### src/rtl/key_pkg.sv
// Shared types and helpers for the multi-key debouncer.
package key_pkg;

  typedef enum logic [1:0] {
    KS_RELEASED = 2'd0,
    KS_PRESSED  = 2'd1,
    KS_HELD     = 2'd2
  } key_state_t;

  function automatic int cnt_w(input int n);
    return $clog2(n + 1);
  endfunction

endpackage

### src/rtl/key_channel.sv
// One key: 2-FF synchroniser, debounce filter, press FSM and registered pulses.
// state       | meaning
// KS_RELEASED | key not pressed, waiting for an accepted press
// KS_PRESSED  | press accepted, counting towards the long-hold pulse
// KS_HELD     | long hold reached, emitting auto-repeat pulses
module key_channel
  import key_pkg::*;
#(
  parameter int ACTIVE_LOW      = 1,
  parameter int DEBOUNCE_CYCLES = 500000,
  parameter int HOLD_CYCLES     = 25000000,
  parameter int REPEAT_CYCLES   = 5000000,
  parameter int REPEAT_EN       = 1
) (
  input  logic clk,
  input  logic reset,
  input  logic key_in,
  output logic key_level,
  output logic key_press,
  output logic key_release,
  output logic key_hold,
  output logic key_repeat
);

  localparam int DW = cnt_w(DEBOUNCE_CYCLES);
  localparam int HW = cnt_w(HOLD_CYCLES);
  localparam int RW = cnt_w(REPEAT_CYCLES);
  localparam logic INACT = (ACTIVE_LOW != 0);
  localparam logic [DW-1:0] DB_TC   = DW'(DEBOUNCE_CYCLES - 1);
  localparam logic [HW-1:0] HOLD_TC = HW'(HOLD_CYCLES - 1);
  localparam logic [RW-1:0] REP_TC  = RW'(REPEAT_CYCLES - 1);

  logic          sync1, sync2, raw_act;
  logic          db_hit, acc_press, acc_release;
  logic [DW-1:0] db_cnt;
  logic [HW-1:0] hold_cnt;
  logic [RW-1:0] rep_cnt;
  key_state_t    state;

  assign raw_act     = (ACTIVE_LOW != 0) ? ~sync2 : sync2;
  assign db_hit      = (raw_act != key_level) && (db_cnt == DB_TC);
  assign acc_press   = db_hit && raw_act;
  assign acc_release = db_hit && !raw_act;

  always_ff @(posedge clk) begin
    if (reset) begin
      sync1       <= INACT;
      sync2       <= INACT;
      db_cnt      <= '0;
      hold_cnt    <= '0;
      rep_cnt     <= '0;
      state       <= KS_RELEASED;
      key_level   <= 1'b0;
      key_press   <= 1'b0;
      key_release <= 1'b0;
      key_hold    <= 1'b0;
      key_repeat  <= 1'b0;
    end else begin
      sync1       <= key_in;
      sync2       <= sync1;
      key_press   <= acc_press;
      key_release <= acc_release;
      key_hold    <= 1'b0;
      key_repeat  <= 1'b0;

      if (raw_act == key_level) begin
        db_cnt <= '0;
      end else if (db_hit) begin
        db_cnt    <= '0;
        key_level <= raw_act;
      end else begin
        db_cnt <= db_cnt + 1'b1;
      end

      // An accepted release overrides any hold/repeat terminal count this cycle.
      if (acc_release) begin
        state    <= KS_RELEASED;
        hold_cnt <= '0;
        rep_cnt  <= '0;
      end else begin
        case (state)
          KS_RELEASED: begin
            if (acc_press) begin
              state    <= KS_PRESSED;
              hold_cnt <= '0;
            end
          end
          KS_PRESSED: begin
            if (hold_cnt == HOLD_TC) begin
              key_hold <= 1'b1;
              state    <= KS_HELD;
              rep_cnt  <= '0;
            end else begin
              hold_cnt <= hold_cnt + 1'b1;
            end
          end
          KS_HELD: begin
            if (REPEAT_EN != 0) begin
              if (rep_cnt == REP_TC) begin
                key_repeat <= 1'b1;
                rep_cnt    <= '0;
              end else begin
                rep_cnt <= rep_cnt + 1'b1;
              end
            end
          end
          default: state <= KS_RELEASED;
        endcase
      end
    end
  end

endmodule

### src/rtl/key_debouncer_multi.sv
// NUM_KEYS independent debounced key channels with press/release/hold/repeat pulses.
module key_debouncer_multi #(
  parameter int NUM_KEYS        = 4,
  parameter int ACTIVE_LOW      = 1,
  parameter int DEBOUNCE_CYCLES = 500000,
  parameter int HOLD_CYCLES     = 25000000,
  parameter int REPEAT_CYCLES   = 5000000,
  parameter int REPEAT_EN       = 1
) (
  input  logic                clk,
  input  logic                reset,
  input  logic [NUM_KEYS-1:0] key_in,
  output logic [NUM_KEYS-1:0] key_level,
  output logic [NUM_KEYS-1:0] key_press,
  output logic [NUM_KEYS-1:0] key_release,
  output logic [NUM_KEYS-1:0] key_hold,
  output logic [NUM_KEYS-1:0] key_repeat
);

  for (genvar g = 0; g < NUM_KEYS; g++) begin : gen_ch
    key_channel #(
      .ACTIVE_LOW     (ACTIVE_LOW),
      .DEBOUNCE_CYCLES(DEBOUNCE_CYCLES),
      .HOLD_CYCLES    (HOLD_CYCLES),
      .REPEAT_CYCLES  (REPEAT_CYCLES),
      .REPEAT_EN      (REPEAT_EN)
    ) u_ch (
      .clk        (clk),
      .reset      (reset),
      .key_in     (key_in[g]),
      .key_level  (key_level[g]),
      .key_press  (key_press[g]),
      .key_release(key_release[g]),
      .key_hold   (key_hold[g]),
      .key_repeat (key_repeat[g])
    );
  end

endmodule

### config.mk
export PLATFORM = asap7
export DESIGN_NAME = key_debouncer_multi
export DESIGN_NICKNAME = d
export VERILOG_FILES = /design/src/rtl/key_pkg.sv /design/src/rtl/key_channel.sv /design/src/rtl/key_debouncer_multi.sv
export SDC_FILE = /design/constraint.sdc
export NUM_CORES = 1
export LEC_CHECK = 0
export BUFFER_PORTS_ARGS = -buffer_cell BUFx2_ASAP7_75t_R
export CAP_MARGIN = 40
export CORE_MARGIN = 1
export CORE_UTILIZATION = 60
export CORNER = TC
export CTS_CLUSTER_DIAMETER = 50
export DETAILED_ROUTE_END_ITERATION = 10
export PLACE_DENSITY_LB_ADDON = 0.15
export SLEW_MARGIN = 25
export SYNTH_ARGS = -nofsm -noshare
export SYNTH_HDL_FRONTEND = slang
export SYNTH_SLANG_ARGS = --single-unit
### constraint.sdc
# times in ps, capacitances in fF
create_clock -name clk -period 600 [get_ports clk]
set_input_delay 60 -clock clk [delete_from_list [all_inputs] [get_ports clk]]
set_output_delay 60 -clock clk [all_outputs]
set_load 2 [all_outputs]
==> metrics.md, run 1 <==
| Metric | Value |
|---|---|
| First-pass GRT wire length | approximately 6200 um |
| Worst hold start | key_in[1] |
| Final setup fails | 0 |
| Worst reg2reg startpoint | gen_ch[0].u_ch.db_cnt[0]$_SDFF_PP0_ |
| Worst min path class | input pin to register |
| Hold Buf Count CTS | 8 |
| Comb power frac | 0.015 |
| Clk sinks | about 300 |
| Max transition margin | 0.4586 |
| Worst endpoint required time | 686 ps |
| # rows | 71 |
| Max-Cap Viols | 0 |
| Sequential share of power | 0.525 |
| Overall power | between 1 and 1.5 mW |
| Largest net degree at the start of global routing | 48 |
| Die width | around 21 um |
| Internal power component | between 0.9 and 1 mW |
| Final Non-Filler Cells | between 1.5k and 2k |
| Final hold vios | 0 |
| Clock Latency Late Sink | between 90 and 100 ps |
| DRC viols | 0 |
| Cts bufs inserted | 38 |
| Yosys cell types | 33 |
| Flops & latches, synth | about 300 |
| Placer's final routability congestion estimate | around 0.57 |
| CP endpoint kind | register |
| Worst vdd ir | 1543 uV |
| IO buf count | 25 |
| Critical path class | register to register |
| Vias in the first global route | roughly 14k |
| Cts repair resizes | 0 |
| Skew final | 8.084 ps |
| GRT Overall Usage | 0.09855 |
| Synth Instances | about 1.8k |
| Initial core utilization | 0.6046 |
| DR vias/cell | just under 8 |
| Post-CTS Setup Bufs | 0 |
| Pre-antenna DRT Iters | 4 |
| Maximum buffer depth of the clock tree | 3 |
| Cell area after synthesis | about 220 um2 |
| Final WL | between 3000 and 4000 um |
| Layout area overhead | 4.947% |
| Sequential share of the synthesized area | 0.3979 |
| Switch share | 0.1982 |
| Post-route minimum period | between 400 and 500 ps |
| Yosys warns | 1 |
| Hold WS | 19.87 ps |
| CTS tree | done |
| CTS clk-pin slew, worst paths | around 16 ps |
| Die H | between 20 and 25 um |
| Cell Pwr Density | roughly 5000 nW/um2 |
| Crit-path max FO | 21 |
| Final HPWL DP | approximately 2500 um |
| Setup_tns | 0 ps |
| Origin of the worst setup path | gen_ch[0].u_ch.db_cnt[0]$_SDFF_PP0_ |
| Die footprint | 452.4 um2 |
| Sw Pwr | about 0.23 mW |
| Net Count, Synth | roughly 1.8k |
| Starting DRC count in detailed routing | ~320 |
| Antenna-violating nets left | 0 |
| Final Max Slew Viols | 0 |
| CP Launch Type | register |
| Root Buffer Master | BUFx4 |
| Core area | around 370 um2 |
| Placed Cells | between 1.5k and 2k |
| H-tree levels | 2 |
| Via count | about 15k |
| Period utilization | 0.7080 |
| Mapped Avg Cell Area | ~0.13 um2 |
| Final net count | 1769 |
| WP data arrival | around 500 ps |
| Routed len/inst | approximately 1.9 um |
| RSZ-0062 raised after global routing | no |
| Clock network power share | 0.460 |
| Leakage | 220.6 nW |
| Final design utilization | 0.6345 |
| Slew @ Worst Pin | approximately 170 ps |
| Fmax achieved | around 2.4 GHz |
| ANT cells | 0 |
| Ports | 26 |
| Grt ovf | 0 |
| # fillers | 1952 |
| Layout cell share with drive strength beyond 1 | 0.2358 |
| Outcome | finished clean |
synth_stat cells:
library cell	n	area share
BUFx3	2	0.00079
XNOR2x1	1	0.00079
AOI21x1	42	0.022
OR3x1	134	0.053
DFFHQNx1	304	0.40
OA21x2	82	0.038
OA211x2	48	0.025
OR5x1	33	0.017
AO32x1	19	0.0099
BUFx2	87	0.028
AND2x4	1	0.00065
AND2x2	75	0.029
NOR2x1	80	0.031
AND4x1	40	0.018
NAND3x1	2	0.0014
XNOR2x2	13	0.0094
NOR3x1	7	0.0050
AO221x1	1	0.00065
NAND2x1	93	0.037
OA31x2	2	0.0020
XOR2x2	27	0.019
OAI22x1	2	0.0013
OR2x2	66	0.026
AND3x1	153	0.060
INVx1	183	0.036
AO22x1	1	0.00059
AND5x1	14	0.0073
OR4x2	1	0.00052
AOI22x1	2	0.0013
AOI211x1	9	0.0071
OR4x1	84	0.038
OAI21x1	80	0.042
AO21x1	84	0.033
worst max-delay path, cell delays in order, from the launching register on:
cell,delay (ps)
DFFHQNx1,67
OR5x1,68
OR5x1,61
NOR3x1,33
NOR2x1,80
OR3x1,54
AO221x1,33
INVx1,9
power groups by stage:
stage	clock network [mW]	logic, mW	registers [mW]
floorplan	0	0.0145	0.623
global placement	0	0.0156	0.623
detailed placement	0	0.0161	0.623
CTS	0.536	0.0170	0.604
global route	0.555	0.0182	0.603
finish	0.529	0.0172	0.604
logic make-up after synthesis:
group | Yosys count | synth area share
AND/OR/NAND/NOR | 783 | 0.3250
AO/OA/AOI/OAI | 372 | 0.1824
flip-flops | 304 | 0.3979
buffers and inverters | 272 | 0.06517
XOR/XNOR | 41 | 0.02958
flip-flops by register name, summed over array words and instances, names as in the netlist:
name and cells:
gen_ch.u_ch.db_cnt 76, gen_ch.u_ch.state 8, gen_ch.u_ch.sync1 4, gen_ch.u_ch.hold_cnt 100
gen_ch.u_ch.key_hold 4, gen_ch.u_ch.key_level 4, gen_ch.u_ch.rep_cnt 92, gen_ch.u_ch.key_press 4
gen_ch.u_ch.key_repeat 4, gen_ch.u_ch.sync2 4, gen_ch.u_ch.key_release 4
area by class of cell:
type	instances	area, um2	share of cell area
multi-input cells	1196	119.6	0.5117
flip-flops and latches	304	88.65	0.3791
clock buffers	67	10.15	0.04340
inverters	183	8.004	0.03423
well taps	142	4.141	0.01771
repair buffers	40	3.251	0.01390
path summary, 6_finish.rpt:
kind	slack, ps	to	cells past startpoint
hold reg to reg	45	gen_ch[3].u_ch.sync2$_SDFF_PP1_	1
setup reg to reg	175	gen_ch[0].u_ch.hold_cnt[9]$_SDFFE_PP0P_	7
hold / removal	20	gen_ch[1].u_ch.sync1$_SDFF_PP1_	4
setup / recovery	175	gen_ch[0].u_ch.hold_cnt[9]$_SDFFE_PP0P_	7
through the flow:
| stage | worst slack, ps | instance area (um2) |
|---|---|---|
| after floorplan | 215.8 | 222.8 |
| after global placement | 182.5 | 222.5 |
| after detailed placement | 177.5 | 223.0 |
| after CTS | 180.9 | 233.7 |
| after global routing | 163.5 | 233.8 |
| final | 175.2 | 233.8 |
cells in the final DEF, fill, tap and decap left out, drive strengths merged:
cell type	count
AO21	84
DFFHQN	304
NOR3	7
NAND2	93
AND2	76
AOI22	2
XOR2	27
AND3	153
BUF	107
OR2	66
OA31	2
AND4	40
AO22	1
OAI21	80
OR5	33
NAND3	2
AO221	1
OR3	134
XNOR2	14
OAI22	2
OA211	48
OR4	85
OA21	82
AO32	19
NOR2	80
AOI211	9
AOI21	42
INV	183
AND5	14
metal layers:
metal | vias up | part of all wire | track usage | wire length [um]
M1 | 6213 | - | - | -
M2 | 8273 | 0.42 | 0.2437 | 1587
M3 | 623 | 0.48 | 0.1961 | 1800
M4 | 66 | 0.073 | 0.01822 | 273
M5 | 2 | 0.019 | 0.02147 | 72
M6 | 0 | 0.00027 | 0 | 1
M7 | - | 0 | 0 | 0
No activity file was read; power rests on OpenSTA's default activity.
==> inputs of run 2 (changes only) <==
- ABC_AREA: not set -> 1
- clock period: 600 -> 420 ps (I/O delays scaled with it)
==> metrics.md, run 2 <==
| Metric | Value |
|---|---|
| Outcome | finished clean (unchanged) |
| Reg2Reg Capture Point | gen_ch[0].u_ch.rep_cnt[11]$_SDFFE_PP0P_ (was gen_ch[0].u_ch.hold_cnt[9]$_SDFFE_PP0P_) |
| Yosys warns | 1 (unchanged) |
| Post-synthesis adder-cell area fraction | 0 (unchanged) |
| Die footprint | 571.1 um2 (was 452.4 um2) |
| CP top delay family | simple AND/OR/NAND/NOR gates (unchanged) |
| Crit path largest cell delay | 68 ps (was 80 ps) |
| Skew final | 9.235 ps (was 8.084 ps) |
| Slew @ Worst Pin | 137.2 ps (was 173.2 ps) |
| Sum of buffers and inverters on the critical path | 1 (unchanged) |
| Most common cell after layout, fill and taps aside | NAND2x1 (was DFFHQNx1) |
| Most used cell, CP | NAND2x1 (was OR5x1) |
| Layout area overhead | 3.781% (was 4.947%) |
| Sequential Area | 88.65 um2 (unchanged) |
| Net Count, Synth | 2510 (was 1778) |
| Hold Buf Count CTS | 8 (unchanged) |
| Setup_tns | 0 ps (unchanged) |
| Wire length on M4 | 282 um (was 273 um) |
| WP data arrival | 426 ps (was 511 ps) |
| Multi-input gate area | 176.9 um2 (was 119.6 um2) |
| Max-Cap Viols | 0 (unchanged) |
| Routed len/inst | 1.759 um (was 1.933 um) |
| Biggest register | gen_ch.u_ch.hold_cnt (unchanged) |
| Number of cells on the worst reg-to-reg path | 9 (was 7) |
| Yosys top cell by area | DFFHQNx1 (unchanged) |
| Root Buffer Master | BUFx8 (was BUFx4) |
| Synth area leaders | DFFHQNx1 (31%), NAND2x1 (15%), AOI21x1 (10%) (was DFFHQNx1 (40%), AND3x1 (6.0%), OR3x1 (5.3%)) |
| Worst endpoint required time | 492 ps (was 686 ps) |
| # rows | 80 (was 71) |
| Cts bufs inserted | 19 (was 38) |
| Cts repair resizes | 0 (unchanged) |
| Largest registers | gen_ch.u_ch.hold_cnt: 100 flops, gen_ch.u_ch.rep_cnt: 92 flops, gen_ch.u_ch.db_cnt: 76 flops (unchanged) |
| Worst vdd ir | 4389 uV (was 1543 uV) |
| Count leader, synth | NAND2x1 (was DFFHQNx1) |
| Synth Instances | 2504 (was 1772) |
| Share of Yosys cell area claimed by the top area cell type | 0.3081 (was 0.3979) |
| # fillers | 2617 (was 1952) |
| M2 wire length | 2003 um (was 1587 um) |
| Most frequent cells in the layout | NAND2x1 (477), INVx1 (343), NOR2x1 (319), DFFHQNx1 (304), AOI21x1 (252) (was DFFHQNx1 (304), INVx1 (183), AND3x1 (153), OR3x1 (134), NAND2x1 (93)) |
| Cell area after synthesis | 287.7 um2 (was 222.8 um2) |
| Final HPWL DP | 3442 um (was 2526 um) |
| Post-synth top cells | NAND2x1 (477), INVx1 (346), NOR2x1 (319) (was DFFHQNx1 (304), INVx1 (183), AND3x1 (153)) |
| Worst min path class | input pin to register (unchanged) |
| RSZ-0062 raised after global routing | no (unchanged) |
| Pre-antenna DRT Iters | 4 (unchanged) |
| Die width | 23.90 um (was 21.27 um) |
| Final hold vios | 0 (unchanged) |
| CP endpoint kind | register (unchanged) |
| Critical path class | register to register (unchanged) |
| Vias in the first global route | 18.18k (was 13.83k) |
| Fmax achieved | 2.824 GHz (was 2.354 GHz) |
| Period utilization | 0.8432 (was 0.7080) |
| Clock Latency Late Sink | 90 ps (was 99 ps) |
| DRC viols | 0 (unchanged) |
| CP Launch Type | register (unchanged) |
| Cell Pwr Density | 5178 nW/um2 (was 4919 nW/um2) |
| Via count | 19.04k (was 15.18k) |
| CTS clk-pin slew, worst paths | 18 ps (was 16 ps) |
| Worst hold start | reset (was key_in[1]) |
| Final WL | 4708 um (was 3735 um) |
| CTS tree | done (unchanged) |
| Mapped Avg Cell Area | 0.1149 um2 (was 0.1257 um2) |
| DR vias/cell | 7.112 (was 7.856) |
| FF-to-FF setup slack | 66 ps (was 175 ps) |
| Yosys cell types | 30 (was 33) |
| Die H | 23.90 um (was 21.27 um) |
| Largest register FFs | 100 (unchanged) |
| Worst reg2reg startpoint | gen_ch[0].u_ch.hold_cnt[1]$_SDFFE_PP0P_ (was gen_ch[0].u_ch.db_cnt[0]$_SDFF_PP0_) |
| Initial core utilization | 0.6090 (was 0.6046) |
| Max transition margin | 0.5712 (was 0.4586) |
| ANT cells | 0 (unchanged) |
| Layout cell share with drive strength beyond 1 | 0.1267 (was 0.2358) |
| First-pass GRT wire length | 8006 um (was 6245 um) |
| Largest net degree at the start of global routing | 43 (was 48) |
| Post-synth top flop | DFFHQNx1 (unchanged) |
| Leakage | 263.9 nW (was 220.6 nW) |
| H-tree levels | 1 (was 2) |
| Grt ovf | 0 (unchanged) |
| IO buf count | 25 (unchanged) |
| Simple-gate area share of the yosys netlist | 0.4129 (was 0.3250) |
| Final Max Slew Viols | 0 (unchanged) |
| Fraction of synthesized cell area in xor and xnor cells | 0.03568 (was 0.02958) |
| Post-synthesis compound-gate area fraction | 0.1661 (was 0.1824) |
| Starting DRC count in detailed routing | 376 (was 317) |
| Core area | 472.4 um2 (was 368.5 um2) |
| Post-CTS Setup Bufs | 0 (unchanged) |
| Overall power | 1.546 mW (was 1.150 mW) |
| Crit-path max FO | 9 (was 21) |
| Flops & latches, synth | 304 (unchanged) |
| Final net count | 2511 (was 1769) |
| Ys async rst share | 0 (unchanged) |
| Critical path depth | 9 (was 7) |
| CP max stage cell | DFFHQNx1 (was NOR2x1) |
| Ports | 26 (unchanged) |
| Worst-path cell chain | NOR2x2, NAND2x1, NOR2x1, NAND2x1, NOR2x1, AOI21x1, BUFx3, NAND2x1, AOI21x1 (was OR5x1, OR5x1, NOR3x1, NOR2x1, OR3x1, AO221x1, INVx1) |
| Final setup fails | 0 (unchanged) |
| Clk sinks | 304 (unchanged) |
| Hold worst-path end | gen_ch[3].u_ch.key_press$_SDFF_PP0_ (was gen_ch[1].u_ch.sync1$_SDFF_PP1_) |
| Antenna-violating nets left | 0 (unchanged) |
| GRT Overall Usage | 0.1003 (was 0.09855) |
| Post-route minimum period | 354.1 ps (was 424.8 ps) |
| Sequential share of the synthesized area | 0.3081 (was 0.3979) |
| DR WL M3 | 2357 um (was 1800 um) |
| Maximum buffer depth of the clock tree | 3 (unchanged) |
| Hold Crit Depth | 3 (was 4) |
| Largest family of logic cells by synthesized area | simple AND/OR/NAND/NOR gates (unchanged) |
| Placer's final routability congestion estimate | 0.5543 (was 0.5658) |
## run 2: cell type report
type	instances	area share
well taps	160	0.01563
multi-input cells	1763	0.5923
repair buffers	66	0.01909
clock buffers	25	0.02217
flip-flops and latches	304	0.2969
inverters	351	0.05186
clock inverters	8	0.002051
## run 2: cells by family after synthesis
group / after synthesis
buffers and inverters: 437
flip-flops: 304
XOR/XNOR: 64
AO/OA/AOI/OAI: 423
AND/OR/NAND/NOR: 1276
## run 2: power by group
| part | switching [mW] | internal, mW |
|---|---|---|
| clock network | 0.312 | 0.338 |
| registers | 0.00124 | 0.860 |
| logic | 0.0254 | 0.00923 |
| total | 0.339 | 1.21 |
## run 2: per-layer routing
layer / global-route usage / vias to the layer above / part of all wire
M1: - / 7957 / -
M2: 0.2501 / 10460 / 0.43
M3: 0.2110 / 579 / 0.50
M4: 0.01347 / 45 / 0.060
M5: 0.01049 / 0 / 0.014
M6: 0 / 0 / 0
M7: 0 / - / 0
## run 2: worst max-delay path by stage
stage	startpoint	to
floorplan	gen_ch[3].u_ch.hold_cnt[0]$_SDFFE_PP0P_	gen_ch[3].u_ch.hold_cnt[11]$_SDFFE_PP0P_
global placement	gen_ch[3].u_ch.db_cnt[0]$_SDFF_PP0_	gen_ch[3].u_ch.hold_cnt[24]$_SDFFE_PP0P_
detailed placement	gen_ch[3].u_ch.db_cnt[0]$_SDFF_PP0_	gen_ch[3].u_ch.rep_cnt[13]$_SDFFE_PP0P_
CTS	gen_ch[0].u_ch.hold_cnt[1]$_SDFFE_PP0P_	gen_ch[0].u_ch.rep_cnt[22]$_SDFFE_PP0P_
global route	gen_ch[0].u_ch.hold_cnt[0]$_SDFFE_PP0P_	gen_ch[0].u_ch.rep_cnt[22]$_SDFFE_PP0P_
finish	gen_ch[0].u_ch.hold_cnt[1]$_SDFFE_PP0P_	gen_ch[0].u_ch.rep_cnt[11]$_SDFFE_PP0P_
## run 2: worst reg2reg max path: cells and delay by family, from the launching register on
kind / cells / stage delay (ps)
buf+inv: 1 / 47
compound gates: 2 / 68
simple gates: 6 / 154
flops: 1 / 68
## run 2: metrics by stage
stage	util	std cells	cell area (um2)	hold WS (ps)	setup WS, ps
after global placement	0.6152	2635	290.6	45.92	74.51
after floorplan	-	2504	287.7	45.68	96.83
final	0.6321	2677	298.6	2.936	65.87
after detailed placement	0.6155	2636	290.8	46.25	68.96
after global routing	0.6321	2677	298.6	3.088	48.62
after CTS	0.6321	2677	298.6	3.290	65.94
==> inputs of run 3 (changes only) <==
- clock period: 420 -> 370 ps (I/O delays scaled with it)
==> metrics.md, run 3 (synthesis gave the netlist of run 2 again) <==
| Metric | Value |
|---|---|
| Worst endpoint required time | 443 ps (was 492 ps) |
| Worst min path class | input pin to register (unchanged) |
| Worst vdd ir | 7172 uV (was 4389 uV) |
| Final WL | 4754 um (was 4708 um) |
| CP endpoint kind | register (unchanged) |
| Clk sinks | 304 (unchanged) |
| Setup_tns | 0 ps (unchanged) |
| Reg2Reg Capture Point | gen_ch[3].u_ch.hold_cnt[12]$_SDFFE_PP0P_ (was gen_ch[0].u_ch.rep_cnt[11]$_SDFFE_PP0P_) |
| Crit-path max FO | 11 (was 9) |
| Worst reg2reg startpoint | gen_ch[3].u_ch.db_cnt[0]$_SDFF_PP0_ (was gen_ch[0].u_ch.hold_cnt[1]$_SDFFE_PP0P_) |
| Placer's final routability congestion estimate | 0.5564 (was 0.5543) |
| CP Launch Type | register (unchanged) |
| Initial core utilization | 0.6090 (unchanged) |
| Routed len/inst | 1.761 um (was 1.759 um) |
| Clock Latency Late Sink | 89 ps (was 90 ps) |
| Hold WS | 4.625 ps (was 2.936 ps) |
| ANT cells | 0 (unchanged) |
| Crit path to | gen_ch[3].u_ch.hold_cnt[12]$_SDFFE_PP0P_ (was gen_ch[0].u_ch.rep_cnt[11]$_SDFFE_PP0P_) |
| Post-route minimum period | 345.6 ps (was 354.1 ps) |
| Outcome | finished clean (unchanged) |
| Die footprint | 571.1 um2 (unchanged) |
| CP max stage cell | DFFHQNx1 (unchanged) |
| Max-Cap Viols | 0 (unchanged) |
| Post-CTS Setup Bufs | 0 (unchanged) |
| First-pass GRT wire length | 8079 um (was 8006 um) |
| DR vias/cell | 7.088 (was 7.112) |
| Final Max Slew Viols | 0 (unchanged) |
| Final design utilization | 0.6368 (was 0.6321) |
| Skew final | 10.05 ps (was 9.235 ps) |
| Layout area overhead | 4.551% (was 3.781%) |
| Core area | 472.4 um2 (unchanged) |
| Number of cells on the worst reg-to-reg path | 10 (was 9) |
| Final setup fails | 0 (unchanged) |
| Fin area | 300.8 um2 (was 298.6 um2) |
| Root Buffer Master | BUFx8 (unchanged) |
| Fmax achieved | 2.894 GHz (was 2.824 GHz) |
| Setup WS pre-CTS | 23.11 ps (was 68.96 ps) |
| Largest register FFs | 100 (unchanged) |
| Period utilization | 0.9339 (was 0.8432) |
| WP data arrival | 419 ps (was 426 ps) |
| Die width | 23.90 um (unchanged) |
| Largest net degree at the start of global routing | 27 (was 43) |
| Vias in the first global route | 18.17k (was 18.18k) |
| Origin of the worst setup path | gen_ch[3].u_ch.db_cnt[0]$_SDFF_PP0_ (was gen_ch[0].u_ch.hold_cnt[1]$_SDFFE_PP0P_) |
| Starting DRC count in detailed routing | 301 (was 376) |
| Pre-antenna DRT Iters | 4 (unchanged) |
| CP top delay family | simple AND/OR/NAND/NOR gates (unchanged) |
| Cell Pwr Density | 5861 nW/um2 (was 5178 nW/um2) |
| Final hold vios | 0 (unchanged) |
| Max transition margin | 0.6159 (was 0.5712) |
| Layout cell share with drive strength beyond 1 | 0.1343 (was 0.1267) |
| Most frequent cells in the layout | NAND2x1 (477), INVx1 (343), NOR2x1 (319), DFFHQNx1 (304), AOI21x1 (252) (unchanged) |
| Grt ovf | 0 (unchanged) |
| Biggest register | gen_ch.u_ch.hold_cnt (unchanged) |
| CTS tree | done (unchanged) |
| Final net count | 2533 (was 2511) |
| CTS clk-pin slew, worst paths | 16 ps (was 18 ps) |
| Via count | 19.13k (was 19.04k) |
| Ports | 26 (unchanged) |
| Largest registers | gen_ch.u_ch.hold_cnt: 100 flops, gen_ch.u_ch.rep_cnt: 92 flops, gen_ch.u_ch.db_cnt: 76 flops (unchanged) |
| H-tree levels | 1 (unchanged) |
| IO buf count | 25 (unchanged) |
| Slew @ Worst Pin | 122.9 ps (was 137.2 ps) |
| Critical path depth | 10 (was 9) |
| FF-to-FF setup slack | 24 ps (was 66 ps) |
| Crit path largest cell delay | 65 ps (was 68 ps) |
| Maximum buffer depth of the clock tree | 3 (unchanged) |
| Final worst setup slack | 24.45 ps (was 65.87 ps) |
| Critical path class | register to register (unchanged) |
| Leakage | 267.4 nW (was 263.9 nW) |
| Wire length on M4 | 280 um (was 282 um) |
| RSZ-0062 raised after global routing | no (unchanged) |
| M2 wire length | 2030 um (was 2003 um) |
| DRC viols | 0 (unchanged) |
| Most common cell after layout, fill and taps aside | NAND2x1 (unchanged) |
| Worst-path cell chain | NOR2x1, NAND2x1, INVx1, NAND3x1, NOR2x1, AO21x2, INVx1, BUFx3, OAI21x1, NOR2x1 (was NOR2x2, NAND2x1, NOR2x1, NAND2x1, NOR2x1, AOI21x1, BUFx3, NAND2x1, AOI21x1) |
| Sum of buffers and inverters on the critical path | 3 (was 1) |
| Placed instance area | 292.8 um2 (was 290.8 um2) |
| Antenna-violating nets left | 0 (unchanged) |
| Cts bufs inserted | 19 (unchanged) |
| Die H | 23.90 um (unchanged) |
| # rows | 80 (unchanged) |
| Final HPWL DP | 3551 um (was 3442 um) |
| DR WL M3 | 2385 um (was 2357 um) |
| GRT Overall Usage | 0.1020 (was 0.1003) |
| Most used cell, CP | NOR2x1 (was NAND2x1) |
## run 3: cell type report
cell class | count | area [um2]
multi-input cells | 1763 | 176.9
clock buffers | 25 | 6.444
well taps | 160 | 4.666
clock inverters | 8 | 0.8748
repair buffers | 88 | 7.829
fillers | 2628 | 171.6
inverters | 351 | 15.48
flip-flops and latches | 304 | 88.65
## run 3: per-stage QoR
| stage | power, mW | std cells |
|---|---|---|
| global route | 1.799 | 2699 |
| global placement | 1.052 | 2656 |
| CTS | 1.776 | 2699 |
| detailed placement | 1.052 | 2656 |
| floorplan | 1.043 | 2504 |
| finish | 1.763 | 2699 |
## run 3: repair_timing
action                                 CTS  global route
gates resized for setup                  0             0
endpoints found under the hold margin    5             0
hold buffers                            10             0
## run 3: power breakdown
group / switching [mW] / internal, mW
sequential: 0.00140 / 0.974
combinational: 0.0296 / 0.0137
clock: 0.367 / 0.377
## run 3: how the worst min path moves through the flow
stage	to	from	cells past startpoint	slack, ps
2_1_floorplan	gen_ch[0].u_ch.sync2$_SDFF_PP1_	gen_ch[0].u_ch.sync1$_SDFF_PP1_	1	46
3_3_place_gp	gen_ch[3].u_ch.sync2$_SDFF_PP1_	gen_ch[3].u_ch.sync1$_SDFF_PP1_	1	46
3_5_place_dp	gen_ch[3].u_ch.sync2$_SDFF_PP1_	gen_ch[3].u_ch.sync1$_SDFF_PP1_	1	46
4_1_cts	gen_ch[2].u_ch.sync1$_SDFF_PP1_	key_in[2]	4	0.2
5_1_grt	gen_ch[2].u_ch.sync1$_SDFF_PP1_	key_in[2]	4	0.7
6_report	gen_ch[2].u_ch.sync1$_SDFF_PP1_	key_in[2]	4	5
## run 3: worst min-delay path, stage by stage
cell and delay [ps]:
BUFx2 15, BUFx2 17, BUFx2 17, OR2x2 21
## run 3: layer usage
layer | part of all wire | vias up | global-route usage
M7 | 0 | - | 0
M6 | 0 | 0 | 0
M5 | 0.012 | 0 | 0.01035
M4 | 0.059 | 47 | 0.01299
M3 | 0.50 | 606 | 0.2152
M2 | 0.43 | 10480 | 0.2541
M1 | - | 8001 | -
